<file path="src/rtl/mastermind_pkg.sv">
// Shared Mastermind types: guess-timer FSM states and the BCD digit width.
package mastermind_pkg;

  localparam int unsigned DIGIT_W = 4;

  typedef enum logic [1:0] {
    IDLE    = 2'd0,
    RUNNING = 2'd1,
    PAUSED  = 2'd2,
    EXPIRED = 2'd3
  } guess_timer_state_t;

endpackage

</file>
<file path="src/rtl/mastermind_guess_timer_if.sv">
// Control and status bundle between the game controller (master) and the guess timer (slave).
interface mastermind_guess_timer_if
  import mastermind_pkg::*;
#(
  parameter int unsigned SEC_W = 7
);
  logic               tick;
  logic               start;
  logic               pause;
  logic               guess_done;
  logic [SEC_W-1:0]   secs_left;
  logic [DIGIT_W-1:0] bcd_tens;
  logic [DIGIT_W-1:0] bcd_ones;
  logic               running;
  logic               expired;
  logic               timeout;
  logic               warn;

  modport master (
    output tick, start, pause, guess_done,
    input  secs_left, bcd_tens, bcd_ones, running, expired, timeout, warn
  );

  modport slave (
    input  tick, start, pause, guess_done,
    output secs_left, bcd_tens, bcd_ones, running, expired, timeout, warn
  );
endinterface

</file>
<file path="src/rtl/mastermind_bin2bcd.sv">
// Combinational binary (0..99) to two BCD digits; shared with the score display.
module mastermind_bin2bcd
  import mastermind_pkg::*;
#(
  parameter int unsigned BIN_W = 7
) (
  input  logic [BIN_W-1:0]   bin,
  output logic [DIGIT_W-1:0] tens,
  output logic [DIGIT_W-1:0] ones
);
  int unsigned val;

  always_comb begin
    val  = 32'(bin);
    tens = DIGIT_W'(val / 10);
    ones = DIGIT_W'(val % 10);
  end
endmodule

</file>
<file path="src/rtl/mastermind_guess_timer.sv">
// Per-guess countdown timer: tick prescaler, seconds countdown, timeout pulse and warn.
// Define WARN_BLINK_EN to make warn blink once per second instead of holding steady.
module mastermind_guess_timer
  import mastermind_pkg::*;
#(
  parameter int unsigned TICKS_PER_SEC = 5,
  parameter int unsigned TIME_LIMIT    = 30,
  parameter int unsigned WARN_THRESH   = 5,
  parameter int unsigned SEC_W         = 7
) (
  input logic                     clock,
  input logic                     reset_n,
  mastermind_guess_timer_if.slave bus
);
  localparam int unsigned PRE_W = (TICKS_PER_SEC > 1) ? $clog2(TICKS_PER_SEC) : 1;

  guess_timer_state_t state_q, state_d;
  logic [SEC_W-1:0]   secs_q, secs_d;
  logic [PRE_W-1:0]   presc_q, presc_d;
  logic               timeout_q, timeout_d;
  logic               warn_q, warn_d;
  logic               warn_cond;
  logic               sec_edge;

  // Priority: start > guess_done > pause > tick.
  always_comb begin
    state_d   = state_q;
    secs_d    = secs_q;
    presc_d   = presc_q;
    timeout_d = 1'b0;
    sec_edge  = 1'b0;
    if (bus.start) begin
      secs_d  = SEC_W'(TIME_LIMIT);
      presc_d = '0;
      state_d = bus.pause ? PAUSED : RUNNING;
    end else if (bus.guess_done && (state_q == RUNNING || state_q == PAUSED)) begin
      state_d = IDLE;
    end else begin
      unique case (state_q)
        RUNNING: begin
          if (bus.pause) begin
            state_d = PAUSED;
          end else if (bus.tick) begin
            if (presc_q == PRE_W'(TICKS_PER_SEC - 1)) begin
              presc_d  = '0;
              sec_edge = 1'b1;
              if (secs_q <= SEC_W'(1)) begin
                secs_d    = '0;
                state_d   = EXPIRED;
                timeout_d = 1'b1;
              end else begin
                secs_d = secs_q - SEC_W'(1);
              end
            end else begin
              presc_d = presc_q + PRE_W'(1);
            end
          end
        end
        PAUSED:  if (!bus.pause) state_d = RUNNING;
        default: ;
      endcase
    end
  end

  // Evaluated on next-state values so warn lines up with secs_left.
  assign warn_cond = (state_d == RUNNING) && (secs_d <= SEC_W'(WARN_THRESH));

`ifdef WARN_BLINK_EN
  logic warn_cond_q;

  always_comb begin
    warn_d = 1'b0;
    if (warn_cond) begin
      if (!warn_cond_q)  warn_d = 1'b1;
      else if (sec_edge) warn_d = ~warn_q;
      else               warn_d = warn_q;
    end
  end

  always_ff @(posedge clock) begin
    if (!reset_n) warn_cond_q <= 1'b0;
    else          warn_cond_q <= warn_cond;
  end
`else
  assign warn_d = warn_cond;
`endif

  always_ff @(posedge clock) begin
    if (!reset_n) begin
      state_q   <= IDLE;
      secs_q    <= '0;
      presc_q   <= '0;
      timeout_q <= 1'b0;
      warn_q    <= 1'b0;
    end else begin
      state_q   <= state_d;
      secs_q    <= secs_d;
      presc_q   <= presc_d;
      timeout_q <= timeout_d;
      warn_q    <= warn_d;
    end
  end

  assign bus.secs_left = secs_q;
  assign bus.running   = (state_q == RUNNING);
  assign bus.expired   = (state_q == EXPIRED);
  assign bus.timeout   = timeout_q;
  assign bus.warn      = warn_q;

  mastermind_bin2bcd #(
    .BIN_W (SEC_W)
  ) u_bin2bcd (
    .bin  (secs_q),
    .tens (bus.bcd_tens),
    .ones (bus.bcd_ones)
  );
endmodule

</file>
<file path="src/flat_wrapper.sv">
// flat-port wrapper written by rule: the top's interface ports become plain ports
module mastermind_guess_timer_flat import mastermind_pkg::*;
#(
  parameter int unsigned TICKS_PER_SEC = 5,
  parameter int unsigned TIME_LIMIT    = 30,
  parameter int unsigned WARN_THRESH   = 5,
  parameter int unsigned SEC_W         = 7
)
  (clock, reset_n, bus_tick, bus_start, bus_pause, bus_guess_done, bus_secs_left, bus_bcd_tens, bus_bcd_ones, bus_running, bus_expired, bus_timeout, bus_warn);
  mastermind_guess_timer_if #(.SEC_W(SEC_W)) bus_i ();
  input logic clock;
  input logic reset_n;
  input wire logic [$bits(bus_i.tick)-1:0] bus_tick;
  input wire logic [$bits(bus_i.start)-1:0] bus_start;
  input wire logic [$bits(bus_i.pause)-1:0] bus_pause;
  input wire logic [$bits(bus_i.guess_done)-1:0] bus_guess_done;
  output wire logic [$bits(bus_i.secs_left)-1:0] bus_secs_left;
  output wire logic [$bits(bus_i.bcd_tens)-1:0] bus_bcd_tens;
  output wire logic [$bits(bus_i.bcd_ones)-1:0] bus_bcd_ones;
  output wire logic [$bits(bus_i.running)-1:0] bus_running;
  output wire logic [$bits(bus_i.expired)-1:0] bus_expired;
  output wire logic [$bits(bus_i.timeout)-1:0] bus_timeout;
  output wire logic [$bits(bus_i.warn)-1:0] bus_warn;
  assign bus_i.tick = bus_tick;
  assign bus_i.start = bus_start;
  assign bus_i.pause = bus_pause;
  assign bus_i.guess_done = bus_guess_done;
  assign bus_secs_left = bus_i.secs_left;
  assign bus_bcd_tens = bus_i.bcd_tens;
  assign bus_bcd_ones = bus_i.bcd_ones;
  assign bus_running = bus_i.running;
  assign bus_expired = bus_i.expired;
  assign bus_timeout = bus_i.timeout;
  assign bus_warn = bus_i.warn;
  mastermind_guess_timer #(.TICKS_PER_SEC(TICKS_PER_SEC), .TIME_LIMIT(TIME_LIMIT), .WARN_THRESH(WARN_THRESH), .SEC_W(SEC_W)) u_core (.clock(clock), .reset_n(reset_n), .bus(bus_i));
endmodule
</file>
<file path="config.mk">
export PLATFORM = asap7
export DESIGN_NAME = mastermind_guess_timer_flat
export DESIGN_NICKNAME = d
export VERILOG_FILES = /design/src/rtl/mastermind_pkg.sv /design/src/rtl/mastermind_guess_timer_if.sv /design/src/rtl/mastermind_bin2bcd.sv /design/src/rtl/mastermind_guess_timer.sv /design/src/flat_wrapper.sv
export SDC_FILE = /design/constraint.sdc
export NUM_CORES = 1
export LEC_CHECK = 0
export ABC_AREA = 0
export ABC_CLOCK_PERIOD_IN_PS = 710
export BUFFER_PORTS_ARGS = -buffer_cell BUFx3_ASAP7_75t_R
export CAP_MARGIN = 5
export CORE_MARGIN = 1
export CORE_UTILIZATION = 45
export CORNER = TC
export DETAILED_ROUTE_END_ITERATION = 6
export MAX_ROUTING_LAYER = M5
export PLACE_DENSITY = 0.64
export SLEW_MARGIN = 20
export SYNTH_ARGS = -nofsm -noshare
export SYNTH_HDL_FRONTEND = slang
export SYNTH_SLANG_ARGS = --single-unit
</file>
<file path="constraint.sdc">
# times in ps, capacitances in fF
create_clock -name clock -period 710 [get_ports clock]
set_input_delay 71 -clock clock [delete_from_list [all_inputs] [get_ports clock]]
set_output_delay 71 -clock clock [all_outputs]
set_load 5 [all_outputs]
</file>
==> metrics.md, run 1 <==
| Metric | Value |
|---|---|
| Placed cell areas | `22.7 sq um` |
| Cts bufs inserted | `3` |
| Startpoint type of the worst setup path | `register` |
| CP top delay family | `flip-flops` |
| Min-delay src | `bus_guess_done` |
| Syn nets | `185` |
| Hold path depth | `3` |
| Pin count of the biggest net entering global routing | `21` |
| Row count | `24` |
| Storage cell area | `4.08 sq um` |
| Placer Congestion | `0.596` |
| Skew-Pair Late Insertion Delay | `42 ps` |
| Final HPWL from detailed placement | `323 microns` |
| # hold bufs at CTS | `0` |
| GRT overflow | `0` |
| TritonRoute pass-1 iters | `3` |
| CTS root buf | `BUFx2` |
| Top cell type's share of synthesized area | `20.3%` |
| Setup_tns | `0 ps` |
| Nets | `203` |
| Vias in the first global route | `1,579` |
| Port Buffers | `24` |
| Die area | `75.4 sq um` |
| Gate Count Post-Synth | `179` |
| Post_cts resized | `0` |
| CP Buf/Inv Count | `2` |
| R2R Path Start | `u_core.bus.secs_left[1]` |
| Layout cell share with drive strength beyond 1 | `36.9%` |
| Final Critical Period | `433 ps` |
| Post-synthesis register bit count | `14` |
| WHS Endpoint | `u_core.bus.timeout` |
| Top post-synthesis cells by area | `DFFHQNx1 (20%), AO21x1 (8.7%), AND3x1 (8.3%)` |
| Crit Path Category | `reg2out` |
| I/O pins | `25` |
| Vias per cell | `6.93` |
| Setup crit end kind | `output pin` |
| Mapped Area | `20.1 sq um` |
| Hold Path Class | `in2reg` |
| DRC viols | `0` |
| Synth area leader | `DFFHQNx1` |
| # diodes | `0` |
| Max Clock Freq | `2310 MHz` |
| Crit Path Max Fanout | `20` |
| Worst reg2reg path depth | `6` |
| WL M2 | `166 microns` |
| Global Route Usage Sum | `8.93%` |
| DR iter-0 viols | `33` |
| Leak | `20.5 nW` |
| Clk_skew | `2.60 ps` |
| H-tree depth | `1` |
| Synth cell types | `32` |
| Via count | `1,683` |
| Die H | `8.68 microns` |
| Antenna viol nets, final | `0` |
| RSZ-0062 raised after global routing | `no` |
| Worst R2R Setup Slack | `367 ps` |
| Mean Syn Cell Area | `0.112 sq um` |
| Routed WL | `411 microns` |
| M4 wire len | `37 microns` |
| Layout Cells excl Fill | `243` |
| M3 WL post-DR | `196 microns` |
| First-pass GRT wire length | `694 microns` |
| Seq/Total Area, Yosys | `20.3%` |
| Arrival time at the worst endpoint | `362 ps` |
| Hold_ws | `49.5 ps` |
| Placed insts | `240` |
| Slowest stage delay, CP | `108 ps` |
| Final Hold Vio Count | `0` |
| Core area | `43.0 sq um` |
| Slew of the pin with the lowest slew margin | `147 ps` |
| CP cell instances | `INVx1, AND3x1, AOI211x1, AO21x1, AO221x1, BUFx3` |
| Req. time, crit path | `639 ps` |
| Rel. slew slack | `53.9%` |
| TritonCTS clock tree | `built` |
| Layout fillers | `247` |
| Final Instance Area | `22.9 sq um` |
| WL per Instance | `1.69 microns` |
| # setup viols final | `0` |
| Width of the chip | `8.68 microns` |
| Worst vdd ir | `0.522 mV` |
| Clock Sink Count | `14` |
| Clock transition at the registers of the reported paths | `26 ps` |
| Reg2reg end | `u_core.bus.warn` |
| Area growth from synthesis to layout | `13.9%` |
| Status | `finished, final reports clean` |
| Pins Over Slew Limit | `0` |
| Starting Density | `46.7%` |
| Pwr dens | `2530 nW/um^2` |
| Part of the cycle the worst path needs | `60.9%` |
| Area of the multi-input gates | `14.2 sq um` |
| YS warnings | `1` |
| Crit-path slowest cell | `DFFHQNx1` |
| Clk buf depth | `2` |
| Postcts setup bufs | `0` |
| Max Cap Violations | `0` |
## layout by cell type (no fill, tap or decap), types with 3 or more instances in the layout
cell,n
INVx2,4
AO221x1,4
NOR2x1,10
AND2x2,17
OAI21x1,3
OR3x1,6
AOI211x1,3
AO21x1,20
OA21x2,6
XNOR2x2,7
BUFx3,24
INVx1,16
AND3x2,3
DFFHQNx1,14
BUFx2,3
AOI21x1,3
NAND2x1,7
AND3x1,19
AND4x1,8
## cell families after synthesis
logic type | Yosys count | share of synthesized area [%]
flip-flops | 14 | 20.3
AO/OA/AOI/OAI | 50 | 28.6
AND/OR/NAND/NOR | 77 | 36.3
XOR/XNOR | 7 | 5.58
buffers and inverters | 31 | 9.21
## metal layers
metal  global-route usage, %  up-vias  share of wire [%]
M1                         -      671                  -
M2                      16.1      883                 40
M3                      13.7      110                 48
M4                      1.89       19                9.0
M5                      1.36        0                2.7
M6                         -        0                  0
M7                         -        -                  0
## per-stage QoR
| step | setup slack [ps] | utilization [%] | power (mW) |
|---|---|---|---|
| final | 277 | 53.2 | 0.0580 |
| after global routing | 263 | 53.2 | 0.0596 |
| after CTS | 278 | 53.2 | 0.0582 |
| after detailed placement | 330 | 52.7 | 0.0471 |
| after global placement | 333 | 52.7 | 0.0469 |
| after floorplan | 387 | - | 0.0431 |
## power breakdown
| part | internal [mW] | total (mW) | switching [mW] | leakage (nW) |
|---|---|---|---|---|
| clock | 0.00439 | 0.0119 | 0.00749 | 0.205 |
| combinational | 0.00936 | 0.0198 | 0.0104 | 17.1 |
| sequential | 0.0238 | 0.0263 | 0.00253 | 3.12 |
| total | 0.0376 | 0.0580 | 0.0204 | 20.5 |
## flip-flops by register name (all words and copies together), names as in the netlist
| signal | count |
|---|---|
| u_core.bus.warn | 1 |
| u_core.bus.secs_left | 7 |
| u_core.presc_q | 3 |
| u_core.state_q | 2 |
| u_core.bus.timeout | 1 |
## synth_stat cells, drive strengths merged
cell type and count:
AND4 10, OR3 6, NOR3 2, AO221 4
OA33 1, AO21 20, OA21 6, INV 20
AND3 22, NOR2 11, AOI211 3, OA222 1
AO222 1, NAND3 2, AO22 2, BUF 11
DFFHQN 14, AOI221 1, XNOR2 7, AOI21 3
AOI22 1, AO32 2, NAND2 7, OA211 2
AND2 17, OAI21 3
## how the worst max path moves through the flow
stage	cells past startpoint	start	slack (ps)	to
after floorplan	7	u_core.bus.secs_left[5]	387	bus_bcd_ones[2]
after global placement	7	u_core.bus.secs_left[3]	333	bus_bcd_ones[1]
after detailed placement	6	u_core.bus.secs_left[1]	330	bus_bcd_ones[2]
after CTS	6	u_core.bus.secs_left[1]	278	bus_bcd_ones[2]
after global routing	6	u_core.bus.secs_left[1]	263	bus_bcd_ones[2]
final	6	u_core.bus.secs_left[1]	277	bus_bcd_ones[2]
## tightest hold or removal path, delay by kind of cell
kind | cells | cell delay (ps)
AOI/OAI and AO/OA | 1 | 7
buffers and inverters | 1 | 15
and+or+nand+nor | 1 | 16
## layout make-up
| class | count | area share (%) |
|---|---|---|
| inverters | 20 | 4.07 |
| multi-input cells | 134 | 61.9 |
| repair buffers | 24 | 9.17 |
| well taps | 48 | 6.11 |
| flip-flops and latches | 14 | 17.8 |
| clock buffers | 3 | 0.955 |
No activity file was read; power rests on OpenSTA's default activity.
==> inputs of run 2 (changes only) <==
- ABC_AREA: 0 -> 1
- ABC_CLOCK_PERIOD_IN_PS: 710 -> 405
- PLACE_DENSITY: 0.64 -> 0.65
- clock period: 710 -> 405 ps (I/O delays scaled with it)
==> metrics.md, run 2 <==
| Metric | Value |
|---|---|
| Post-synthesis compound-gate area fraction | `28.1% (-0.46 points)` |
| Crit Path Max Fanout | `6 (-70%)` |
| Port Buffers | `24 (unchanged)` |
| I/O pins | `25 (unchanged)` |
| Part of the cycle the worst path needs | `99.9%` |
| Synth async-reset ratio | `0% (unchanged)` |
| Gate power share | `39.9% (+5.8 points)` |
| WL M2 | `131 microns (-21%)` |
| # setup viols final | `0 (unchanged)` |
| Pwr dens | `4790 nW/um^2 (+89%)` |
| Post-synthesis register bit count | `14 (unchanged)` |
| Worst vdd ir | `1.46 mV (+180%)` |
| Clock Sink Count | `14 (unchanged)` |
| Startpoint type of the worst setup path | `register` |
| Arrival time at the worst endpoint | `364 ps (+2 ps)` |
| Via count | `1,382 (-18%)` |
| WL per Instance | `1.39 microns (-18%)` |
| Routed WL | `333 microns (-19%)` |
| Status | `finished, final reports clean` |
| Nets | `201 (-0.99%)` |
| Clock network power share | `18.8% (-1.7 points)` |
| Internal | `0.0687 mW (+83%)` |
| Final WS setup | `0.338 ps (-277 ps)` |
| TritonRoute pass-1 iters | `4 (+1)` |
| Commonest cells after routing, fill and taps aside | `BUFx3 (35), INVx1 (24), NOR2x1 (22), AOI21x1 (13), DFFHQNx1 (11)` |
| Placer Congestion | `0.604 (+1.4%)` |
| Mapped Area | `18.6 sq um (-7.4%)` |
| CTS root buf | `BUFx2` |
| Commonest cells in the netlist | `INVx1 (24), NOR2x1 (23), DFFHQNx1 (14)` |
| Pin count of the biggest net entering global routing | `10 (-52%)` |
| Synth area leader | `DFFHQNx1` |
| Top post-synthesis cells by area | `DFFHQNx1 (22%), NOR2x1 (11%), AOI21x1 (8.1%)` |
| DRC viols | `0 (unchanged)` |
| Die area | `71.1 sq um (-5.7%)` |
| Clock transition at the registers of the reported paths | `25 ps (about the same)` |
| Seq pwr share | `41.4% (-4.0 points)` |
| Psw | `0.0398 mW (+95%)` |
| Placed insts | `224 (-6.7%)` |
| Starting Density | `47.1% (+0.34 points)` |
| Gate Count Post-Synth | `159 (-11%)` |
| Largest family of logic cells by synthesized area | `simple AND/OR/NAND/NOR gates` |
| Hold_ws | `16.6 ps (-32.9 ps)` |
| DR iter-0 viols | `43 (+30%)` |
| Row count | `23 (-4.2%)` |
| Final Hold Vio Count | `0 (unchanged)` |
| Layout cell share with drive strength beyond 1 | `39.4% (+2.5 points)` |
| M4 wire len | `21 microns (-43%)` |
| Vias in the first global route | `1,323 (-16%)` |
| Area growth from synthesis to layout | `21.7%` |
| Width of the chip | `8.43 microns (-2.9%)` |
| Most common cell in the netlist | `INVx1` |
| Clk_skew | `3.04 ps (+0.435 ps)` |
| Pins Over Slew Limit | `0 (unchanged)` |
| Cts bufs inserted | `3 (unchanged)` |
| YS warnings | `1 (unchanged)` |
| Total power | `0.109 mW (+87%)` |
| First-pass GRT wire length | `557 microns (-20%)` |
| Top cell type's share of synthesized area | `21.9% (+1.6 points)` |
| Synth cell types | `31 (-3.1%)` |
| TritonCTS clock tree | `built` |
| Setup crit end kind | `output pin` |
| Commonest non-fill, non-tap cell in the layout | `BUFx3` |
| Global Route Usage Sum | `7.98% (-0.95 points)` |
| M3 WL post-DR | `168 microns (-14%)` |
| Max Clock Freq | `2470 MHz` |
| # diodes | `0 (unchanged)` |
| Hold Path Class | `in2reg` |
| Syn nets | `165 (-11%)` |
| Seq/Total Area, Yosys | `21.9% (+1.6 points)` |
| Leak | `21.2 nW (+3.5%)` |
| Mean Syn Cell Area | `0.117 sq um (+4.3%)` |
| Antenna viol nets, final | `0 (unchanged)` |
| GRT overflow | `0 (unchanged)` |
| Req. time, crit path | `365 ps (-275 ps)` |
| Max Cap Violations | `0 (unchanged)` |
| Ys flop type | `DFFHQNx1` |
| Max reg flops | `7 (unchanged)` |
| Core area | `39.6 sq um (-8.1%)` |
| Final Critical Period | `405 ps` |
| Layout Cells excl Fill | `239 (-1.6%)` |
| Post-synthesis simple-gate area fraction | `30.0% (-6.3 points)` |
| Switch share | `36.7% (+1.5 points)` |
| Skew-Pair Late Insertion Delay | `42 ps (about the same)` |
| Adder-Cell Fraction of Synth Area | `0% (unchanged)` |
| Die H | `8.43 microns (-2.9%)` |
| Vias per cell | `5.78 (-17%)` |
| Post-placement setup slack | `28.7 ps (-301 ps)` |
| XOR/XNOR Fraction of Synth Area | `5.17% (-0.42 points)` |
| Rel. slew slack | `75.6% (+22 points)` |
| Slew of the pin with the lowest slew margin | `78.0 ps (-69.3 ps)` |
| Final HPWL from detailed placement | `267 microns (-17%)` |
| Clk buf depth | `2 (unchanged)` |
| RSZ-0062 raised after global routing | `yes` |
| H-tree depth | `1 (unchanged)` |
| # hold bufs at CTS | `0 (unchanged)` |
| Crit Path Category | `reg2out` |
run 2: changes by cell type after synthesis, moves of 4 or more:
| cell | before | now |
|---|---|---|
| NOR2x1 | 10 | 23 |
| XOR2x2 | 0 | 5 |
| AOI21x1 | 3 | 13 |
| AO221x1 | 4 | 0 |
| XNOR2x2 | 7 | 1 |
| AND4x1 | 8 | 0 |
| AND3x1 | 19 | 9 |
| BUFx2 | 7 | 2 |
| INVx1 | 16 | 24 |
| OAI21x1 | 3 | 10 |
| AO21x1 | 20 | 7 |
| AND2x2 | 17 | 5 |
run 2: cells by family after synthesis:
kind of cell    count (synthesis)
compound gates                 45
xor+xnor                        6
buf+inv                        36
flops                          14
simple gates                   58
run 2: layout make-up:
type / instances / area (sq um)
clock buffer: 3 / 0.219
tap: 46 / 1.34
fill: 224 / 16.9
timing repair buffer: 37 / 3.35
sequential: 14 / 4.13
inverter: 30 / 1.68
multi-input combinational: 109 / 11.9
run 2: power groups by stage:
stage / logic, mW / clock network, mW / registers [mW]
after floorplan: 0.0336 / 0 / 0.0451
after global placement: 0.0380 / 0 / 0.0469
after detailed placement: 0.0384 / 0 / 0.0470
after CTS: 0.0403 / 0.0206 / 0.0452
after global routing: 0.0452 / 0.0214 / 0.0451
final: 0.0433 / 0.0204 / 0.0449
run 2: final timing paths:
check	startpoint	endpoint	slack [ps]	cells after the start
min reg2reg	u_core.presc_q[2]	u_core.presc_q[2]	83	1
min	bus_tick	u_core.bus.timeout	17	2
max	u_core.bus.secs_left[4]	bus_bcd_ones[3]	0.3	11
max reg2reg	u_core.bus.secs_left[4]	u_core.bus.warn	87	10
run 2: stage by stage:
step	setup TNS, ps	util [%]	cell area [sq um]
floorplan	0	-	18.6
global placement	0	53.2	21.1
detailed placement	0	53.2	21.1
CTS	-0.00261	54.8	21.7
global route	-19.2	57.3	22.7
finish	0	57.3	22.7
run 2: layer usage:
| metal | share of wire (%) | GRT usage [%] | vias to the layer above |
|---|---|---|---|
| M7 | 0 | - | - |
| M6 | 0 | - | 0 |
| M5 | 3.3 | 1.76 | 0 |
| M4 | 6.3 | 1.62 | 18 |
| M3 | 50 | 12.4 | 67 |
| M2 | 39 | 13.8 | 713 |
| M1 | - | - | 584 |
run 2: repair_timing:
action / 4_1_cts / 5_1_grt
endpoints found under the hold margin: 0 / 0
endpoints found under the setup margin: 4 / 4
gates resized for setup: 4 / 4
pin swaps: 4 / 12
setup buffers: 3 / 9
run 2: worst max-delay path, cell delays in order, from the launching register on:
cell	delay [ps]
DFFHQNx2	81
BUFx3	29
NAND3x1	13
NAND2x1	14
OAI21x1	21
AOI21x1	19
OAI21x1	21
XOR2x2	37
OAI21x1	27
INVx1	17
AOI21x1	15
BUFx3	25
==> inputs of run 3 (changes only) <==
- ABC_CLOCK_PERIOD_IN_PS: 405 -> 330
- PLACE_DENSITY: 0.65 -> 0.67
- clock period: 405 -> 330 ps (I/O delays scaled with it)
==> metrics.md, run 3 (synthesized netlist as in run 2, its figures left out) <==
| Metric | Value |
|---|---|
| Status | `finished, violations left` |
| Violated checks | `negative setup slack` |
| First-pass GRT wire length | `558 microns (+0.18%)` |
| M4 wire len | `18 microns (-14%)` |
| Pwr dens | `5670 nW/um^2 (+18%)` |
| Hold Path Class | `in2reg` |
| Port Buffers | `24 (unchanged)` |
| DRC viols | `0 (unchanged)` |
| Area growth from synthesis to layout | `27.5%` |
| Setup crit end kind | `output pin` |
| Vias in the first global route | `1,417 (+7.1%)` |
| Layout Cells excl Fill | `245 (+2.5%)` |
| I/O pins | `25 (unchanged)` |
| Vias per cell | `5.56 (-3.9%)` |
| Crit Path Category | `reg2out` |
| TritonRoute pass-1 iters | `2 (-2)` |
| Layout cell share with drive strength beyond 1 | `40.7% (+1.3 points)` |
| Slew of the pin with the lowest slew margin | `77.8 ps (-0.281 ps)` |
| Req. time, crit path | `297 ps (-68 ps)` |
| M3 WL post-DR | `158 microns (-6.0%)` |
| Die H | `8.43 microns (unchanged)` |
| Placer Congestion | `0.530 (-12%)` |
| Core area | `39.6 sq um (unchanged)` |
| Width of the chip | `8.43 microns (unchanged)` |
| GRT M2 Usage | `12.2% (-1.6 points)` |
| Final WS setup | `-44.6 ps (-44.9 ps)` |
| Pins Over Slew Limit | `0 (unchanged)` |
| Most congested layer reported by global routing | `M3` |
| Max Cap Violations | `0 (unchanged)` |
| Clk_skew | `3.04 ps (+0.00245 ps)` |
| CTS root buf | `BUFx2` |
| # setup viols final | `4 (+4)` |
| RSZ-0062 raised after global routing | `yes` |
| Clock Sink Count | `14 (unchanged)` |
| WL M2 | `120 microns (-8.4%)` |
| Max Clock Freq | `2670 MHz` |
| GRT overflow | `0 (unchanged)` |
| Pin count of the biggest net entering global routing | `10 (unchanged)` |
| Commonest cells after routing, fill and taps aside | `BUFx3 (36), INVx1 (23), NOR2x1 (21), DFFHQNx1 (14), AOI21x1 (13)` |
| Commonest non-fill, non-tap cell in the layout | `BUFx3` |
| DR iter-0 viols | `19 (-56%)` |
| CP cell instances | `BUFx6f, INVx8, NAND3x1, NAND2x1, OAI21x1, AOI21x1, OAI21x1, XOR2x2, OAI21x1, NAND2x2, AOI21x1, BUFx3` |
| Arrival time at the worst endpoint | `342 ps (-23 ps)` |
| Leak | `23.2 nW (+9.6%)` |
| Final Critical Period | `375 ps` |
| Worst vdd ir | `1.65 mV (+12%)` |
| Cts bufs inserted | `3 (unchanged)` |
| Antenna viol nets, final | `0 (unchanged)` |
| Routed WL | `306 microns (-8.1%)` |
| Final Hold Vio Count | `0 (unchanged)` |
| Crit Path Max Fanout | `6 (unchanged)` |
| # diodes | `0 (unchanged)` |
| TritonCTS clock tree | `built` |
| H-tree depth | `1 (unchanged)` |
| Clk buf depth | `2 (unchanged)` |
| Startpoint type of the worst setup path | `register` |
| Via count | `1,362 (-1.4%)` |
| Post-layout util | `60.0% (+2.7 points)` |
| Part of the cycle the worst path needs | `114%` |
| Row count | `23 (unchanged)` |
| Nets | `207 (+3.0%)` |
| Rel. slew slack | `75.7% (+0.088 points)` |
| Slowest stage delay, CP | `60 ps (-21 ps)` |
| Max reg flops | `7 (unchanged)` |
| Setup_tns | `-160 ps (-160 ps)` |
| Final HPWL from detailed placement | `266 microns (-0.22%)` |
| Placed insts | `237 (+5.8%)` |
| Clock transition at the registers of the reported paths | `24 ps (about the same)` |
| Grt M3 use | `13.2% (+0.79 points)` |
| # hold bufs at CTS | `0 (unchanged)` |
| Crit path top cell by count | `OAI21x1` |
| Skew-Pair Late Insertion Delay | `41 ps (about the same)` |
| Global Route Usage Sum | `7.80% (-0.18 points)` |
| Die area | `71.1 sq um (unchanged)` |
| Post-placement setup slack | `-3.42 ps (-32.1 ps)` |
| M4 Track Usage GR | `1.56% (-0.060 points)` |
| WL per Instance | `1.25 microns (-10%)` |
| Crit-path slowest cell | `DFFHQNx1` |
| Starting Density | `47.1% (unchanged)` |
-- run 3: cell count changes in the layout (fill, tap and decap cells not counted), sizes merged --
cell	previous run	this run
CKINVDC	0	1
INV	30	29
BUF	40	46
-- run 3: final cells by class --
type | count | area, sq um
clock buffers | 3 | 0.219
fillers | 228 | 15.8
repair buffers | 43 | 4.17
flip-flops and latches | 14 | 4.08
well taps | 46 | 1.34
multi-input cells | 109 | 12.0
inverters | 30 | 1.92
-- run 3: power breakdown --
part,switching (mW),internal (mW),total [mW]
logic,0.0323,0.0252,0.0574
registers,0.00159,0.0516,0.0532
clock network,0.0146,0.00943,0.0240
-- run 3: repair_timing --
item	CTS	global route
pin swaps	7	6
gates resized for setup	7	2
setup buffers	5	1
setup endpoints to repair	4	5
cloned	0	0
-- run 3: metal layers --
| metal | share of wire [%] | up-vias |
|---|---|---|
| M6 | 0 | 0 |
| M4 | 5.9 | 12 |
| M7 | 0 | - |
| M5 | 2.6 | 0 |
| M1 | - | 596 |
| M2 | 39 | 707 |
| M3 | 52 | 47 |
-- run 3: worst paths after layout --
check,start,endpoint,slack [ps],depth (start not counted)
worst min register to register,u_core.state_q[1],u_core.bus.timeout,80,2
worst max register to register,u_core.bus.secs_left[4],u_core.bus.warn,15,11
worst min-delay path,bus_tick,u_core.bus.timeout,10,2
worst max-delay path,u_core.bus.secs_left[5],bus_bcd_ones[2],-45,12
-- run 3: worst max-delay path: cells and delay by family (launching register included) --
kind            cells  cell delay [ps]
xor+xnor            1               35
buf+inv             3               61
compound gates      5               94
simple gates        3               47
flops               1               60
-- run 3: metrics by stage --
step	hold WS [ps]	total power, mW	instance area (sq um)
final	9.96	0.135	23.7
after global routing	8.75	0.139	23.7
after CTS	9.89	0.135	23.7
after detailed placement	58.6	0.109	22.7
after global placement	58.6	0.109	22.7
after floorplan	39.8	0.0971	18.8
